===== src/rtl/servo_pwm_gen.sv =====
// RC servo / ESC pulse generator on a 1 us timebase.
// Commands are shadowed and applied at frame boundaries.
module servo_pwm_gen #(
  parameter int FRAME_US   = 20000,
  parameter int MIN_US     = 1000,
  parameter int MAX_US     = 2000,
  parameter int NEUTRAL_US = 1500,
  parameter int CNT_W      = 16
) (
  input  logic             clk_in,
  input  logic             reset,
  input  logic             tick_in,
  input  logic             enable,
  input  logic             cmd_valid,
  input  logic [CNT_W-1:0] cmd_pulse_us,
  output logic             cmd_ready,
  output logic             cmd_clamped,
  output logic             frame_start,
  output logic             pwm_out
);

  typedef enum logic [1:0] {
    IDLE,
    HIGH,
    LOW
  } state_t;

  localparam logic [CNT_W-1:0] MIN_V  = CNT_W'(MIN_US);
  localparam logic [CNT_W-1:0] MAX_V  = CNT_W'(MAX_US);
  localparam logic [CNT_W-1:0] NEU_V  = CNT_W'(NEUTRAL_US);
  localparam logic [CNT_W-1:0] LAST_V = CNT_W'(FRAME_US - 1);
  localparam logic [CNT_W-1:0] ONE_V  = CNT_W'(1);

  state_t           state_q;
  logic [2:0]       sync_q;
  logic [CNT_W-1:0] cnt_q;
  logic [CNT_W-1:0] shadow_q;
  logic [CNT_W-1:0] active_q;
  logic             pending_q;
  logic             pwm_q;
  logic             fs_q;
  logic             clamped_q;

  logic             tick;
  logic             accept;
  logic             load;
  logic [CNT_W-1:0] shadow_d;
  logic             oor_d;

  assign tick        = sync_q[1] & ~sync_q[2];
  assign cmd_ready   = ~pending_q;
  assign accept      = cmd_valid & ~pending_q;
  assign pwm_out     = pwm_q;
  assign frame_start = fs_q;
  assign cmd_clamped = clamped_q;

  // A frame begins on a tick from IDLE or after the last LOW tick.
  assign load = enable & tick &
                ((state_q == IDLE) |
                 ((state_q == LOW) & (cnt_q == LAST_V)));

  // Clamp the incoming command into the legal pulse range.
  always_comb begin
    shadow_d = cmd_pulse_us;
    oor_d    = 1'b0;
    if (cmd_pulse_us < MIN_V) begin
      shadow_d = MIN_V;
      oor_d    = 1'b1;
    end else if (cmd_pulse_us > MAX_V) begin
      shadow_d = MAX_V;
      oor_d    = 1'b1;
    end
  end

  // Bring the divided clock in as data and keep one edge stage.
  always_ff @(posedge clk_in or posedge reset) begin
    if (reset) begin
      sync_q <= '0;
    end else begin
      sync_q <= {sync_q[1:0], tick_in};
    end
  end

  // Frame FSM, command shadow and registered outputs.
  always_ff @(posedge clk_in or posedge reset) begin
    if (reset) begin
      state_q   <= IDLE;
      cnt_q     <= '0;
      shadow_q  <= NEU_V;
      active_q  <= NEU_V;
      pending_q <= 1'b0;
      pwm_q     <= 1'b0;
      fs_q      <= 1'b0;
      clamped_q <= 1'b0;
    end else begin
      fs_q      <= 1'b0;
      clamped_q <= 1'b0;
      if (!enable) begin
        state_q <= IDLE;
        pwm_q   <= 1'b0;
        cnt_q   <= '0;
      end else if (load) begin
        state_q   <= HIGH;
        active_q  <= shadow_q;
        pending_q <= 1'b0;
        pwm_q     <= 1'b1;
        fs_q      <= 1'b1;
        cnt_q     <= ONE_V;
      end else if (tick) begin
        unique case (state_q)
          HIGH: begin
            if (cnt_q == active_q) begin
              state_q <= LOW;
              pwm_q   <= 1'b0;
            end else begin
              cnt_q <= cnt_q + ONE_V;
            end
          end
          LOW: begin
            cnt_q <= cnt_q + ONE_V;
          end
          default: begin
            state_q <= IDLE;
          end
        endcase
      end
      if (accept) begin
        shadow_q  <= shadow_d;
        pending_q <= 1'b1;
        clamped_q <= oor_d;
      end
    end
  end

endmodule


===== config.mk =====
export PLATFORM = ihp-sg13g2
export DESIGN_NAME = servo_pwm_gen
export DESIGN_NICKNAME = d
export VERILOG_FILES = /design/src/rtl/servo_pwm_gen.sv
export SDC_FILE = /design/constraint.sdc
export NUM_CORES = 1
export LEC_CHECK = 0
export BUFFER_PORTS_ARGS = -buffer_cell sg13g2_buf_2
export CAP_MARGIN = 40
export CORE_MARGIN = 24
export CORE_UTILIZATION = 45
export DETAILED_ROUTE_END_ITERATION = 10
export PLACE_DENSITY = 0.64
export RECOVER_POWER = 100
export SLEW_MARGIN = 10
export SYNTH_ARGS = -nofsm -noshare
export SYNTH_HDL_FRONTEND = slang
export SYNTH_SLANG_ARGS = --single-unit
export TNS_END_PERCENT = 5

===== constraint.sdc =====
create_clock -name clk_in -period 2 [get_ports clk_in]
set_clock_uncertainty 0.15 [all_clocks]
set_input_delay 0.5 -clock clk_in [delete_from_list [all_inputs] [get_ports clk_in]]
set_output_delay 0.5 -clock clk_in [all_outputs]
set_load 0.01 [all_outputs]

==> flow_summary.ini <==
[run_status]
status = finished clean

[cells_and_area]
layout-drive-gt1-share_pct = 11.4
fin_cells = 273
area_growth_pct = 9.04
layout.nets = 295
multi_input_area_um2 = 1740
nFillCells = 513
n_antenna_cell = 0
seq_area_um2 = 2300

[pwr]
cellPowerDensity_nw_per_um2 = 405
peakVddDrop_uv = 1530
cellLeakagePower_nw = 275
total_power_w = 0.00186

[timing]
max_slew.worst_pin.slew_ps = 343
setup_viol = 0
drv_slew = 0
rsz0062_at_grt = false
finalHoldViolations = 0
fmax_ghz = 0.577
finalCritPeriodShare_pct = 86.6
setup_tns_ps = 0
fanout_violations = 0
hold_slack_ps = 49.6
period_needed_ps = 1730
slew_headroom_pct = 86.3

[place]
gp_congestion = 0.514
place_hpwl_um = 5320
dp.cells = 263
numPortBuffers = 24

[synthesis]
synth.top_cell.area_share_pct = 54.6
synthDistinctLibCells = 31
avgSynthCellArea_um2 = 18.6
synth.net_count = 248
ys.warnings.count = 1
syn-instance-count = 227
yosysSeqAreaShare_pct = 54.6
synth_area_um2 = 4220
yosys.area.top_type = dfrbpq_1
ys_ff_latch = 47
ys_top_cells_by_area = dfrbpq_1 55%, mux2_1 5.2%, o21ai_1 4.1%, xnor2_1 3.8%, a21oi_1 3.7%

[worst_hold_path]
hp-class = reg2reg

[setup_path]
cp_data_required_time_ps = 1960
startpoint_type = flop
worstSetupEndpointType = flop
cp.arrival_ps = 1690
cp_max_fo = 8
path_class = reg2reg

[floorplanning]
start_util_pct = 48.2
taps = 0
rows = 24
die-area_um2 = 21000
ios = 25
die_h_um = 145
die_x_um = 145
coreArea_um2 = 8750

[route]
postRouteAntennaNets = 0
via_count = 1686
first_pass_iters = 4
drt-initial-drc-count = 119
drc_errors = 0
drt-total-wl_um = 6800
viasPerCell = 6.18
wl_per_cell_um = 24.9

[cts]
clk_path_buf_depth = 2
ctsResizeCount = 0
cts_setup_buffers = 0
cts_buffers = 9
cts_root_buffer = buf_4
tritoncts = built
hold_buffers = 0
insertion_delay_ps = 230
path_clk_slew_ps = 40
htree_levels = 3
clock-sinks = 47

[job]
maxCapViolations = 0

[global_routing]
grt_pass1_vias = 1779
grt_pass1_wl_um = 11000
track_usage_pct = 4.60
grt_max_degree = 9
overflow = 0
antenna_found_initial = 0
[cells in the mapped netlist, drive strengths merged]
cell type	number
dfrbpq	47
nand2	19
o21ai	19
a21oi	17
nor2	17
mux2	12
inv	11
xnor2	11
xor2	10
nand4	9
buf	8
nand3	8
or3	6
and2	5
a21o	4
and4	4
and3	3
nand2b	3
nor4	3
or2	3
a22oi	2
or4	2
a221oi	1
nand3b	1
nor2b	1
nor3	1
[flip-flops by register name, summed over array words and instances (netlist names)]
register     cells
active_q        11
cmd_clamped      1
cnt_q           16
frame_start      1
pending_q        1
pwm_out          1
shadow_q        11
state_q          2
sync_q           3
[logic make-up after synthesis]
kind of cell,synth area share [%]
simple gates,19.5
flops,54.6
compound gates,9.81
xor+xnor,7.23
buf+inv,3.70
mux,5.16
[placed cells by master, fill, tap and decap left out, types with 2 or more instances in the layout]
| master | synthesis | final |
|---|---|---|
| buf_2 | 3 | 20 |
| a21oi_1 | 17 | 17 |
| buf_4 | 0 | 9 |
| nand2_1 | 19 | 19 |
| and2_1 | 3 | 5 |
| a22oi_1 | 2 | 2 |
| xor2_1 | 10 | 10 |
| dfrbpq_1 | 47 | 47 |
| nor2_1 | 16 | 16 |
| nand2b_1 | 3 | 3 |
| a21o_1 | 4 | 4 |
| buf_1 | 3 | 24 |
| or3_1 | 6 | 6 |
| or4_1 | 2 | 2 |
| mux2_1 | 12 | 12 |
| nor4_1 | 2 | 3 |
| o21ai_1 | 19 | 19 |
| and4_1 | 4 | 4 |
| xnor2_1 | 11 | 11 |
| and3_1 | 3 | 3 |
| or2_1 | 3 | 3 |
| inv_1 | 11 | 12 |
| nand4_1 | 9 | 9 |
| nand3_1 | 8 | 8 |
[cell type report]
type / instances / share of cell area, %
Sequential cell: 47 / 50.1
Multi-Input combinational cell: 161 / 37.9
Timing Repair Buffer: 44 / 7.73
Clock buffer: 9 / 2.84
Inverter: 11 / 1.30
Clock inverter: 1 / 0.118
[final timing paths]
| path | start | to | slack, ps | depth (start not counted) |
|---|---|---|---|---|
| max in group asynchronous | reset | shadow_q[6] | 690 | 4 |
| worst min register to register | sync_q[0] | sync_q[1] | 50 | 0 |
| worst max register to register | cnt_q[1] | active_q[1] | 270 | 7 |
| worst max-delay path | cnt_q[1] | active_q[1] | 270 | 7 |
| min in group asynchronous | reset | pwm_out | 500 | 2 |
| worst min-delay path | sync_q[0] | sync_q[1] | 50 | 0 |
[power by group]
group / switching (W) / internal, W
clock network: 0.000194 / 0.000167
logic: 0.0000799 / 0.0000639
registers: 0.0000206 / 0.00134
total: 0.000294 / 0.00157
[routing by layer]
metal / global-route usage, % / wire length [µm] / up-vias
Metal5: 0 / 0 / -
Metal3: 7.20 / 2920 / 19
Metal2: 11.7 / 3800 / 742
Metal1: - / - / 925
Metal4: 0 / 81 / 0
[through the flow]
step | setup slack, ps | cell area [µm²] | util, %
floorplan | 321 | 4220 | -
global placement | 241 | 4500 | 51.4
detailed placement | 232 | 4500 | 51.4
CTS | 279 | 4630 | 52.9
global route | 126 | 4600 | 52.5
finish | 268 | 4600 | 52.5
[critical path, stage by stage (launching register included)]
cell and delay (ps):
dfrbpq_1 240, and4_1 200, and2_1 140, nand4_1 190, a21o_1 210, nor2_2 140
buf_2 180, mux2_1 180
(Power assumes the default switching activity.)
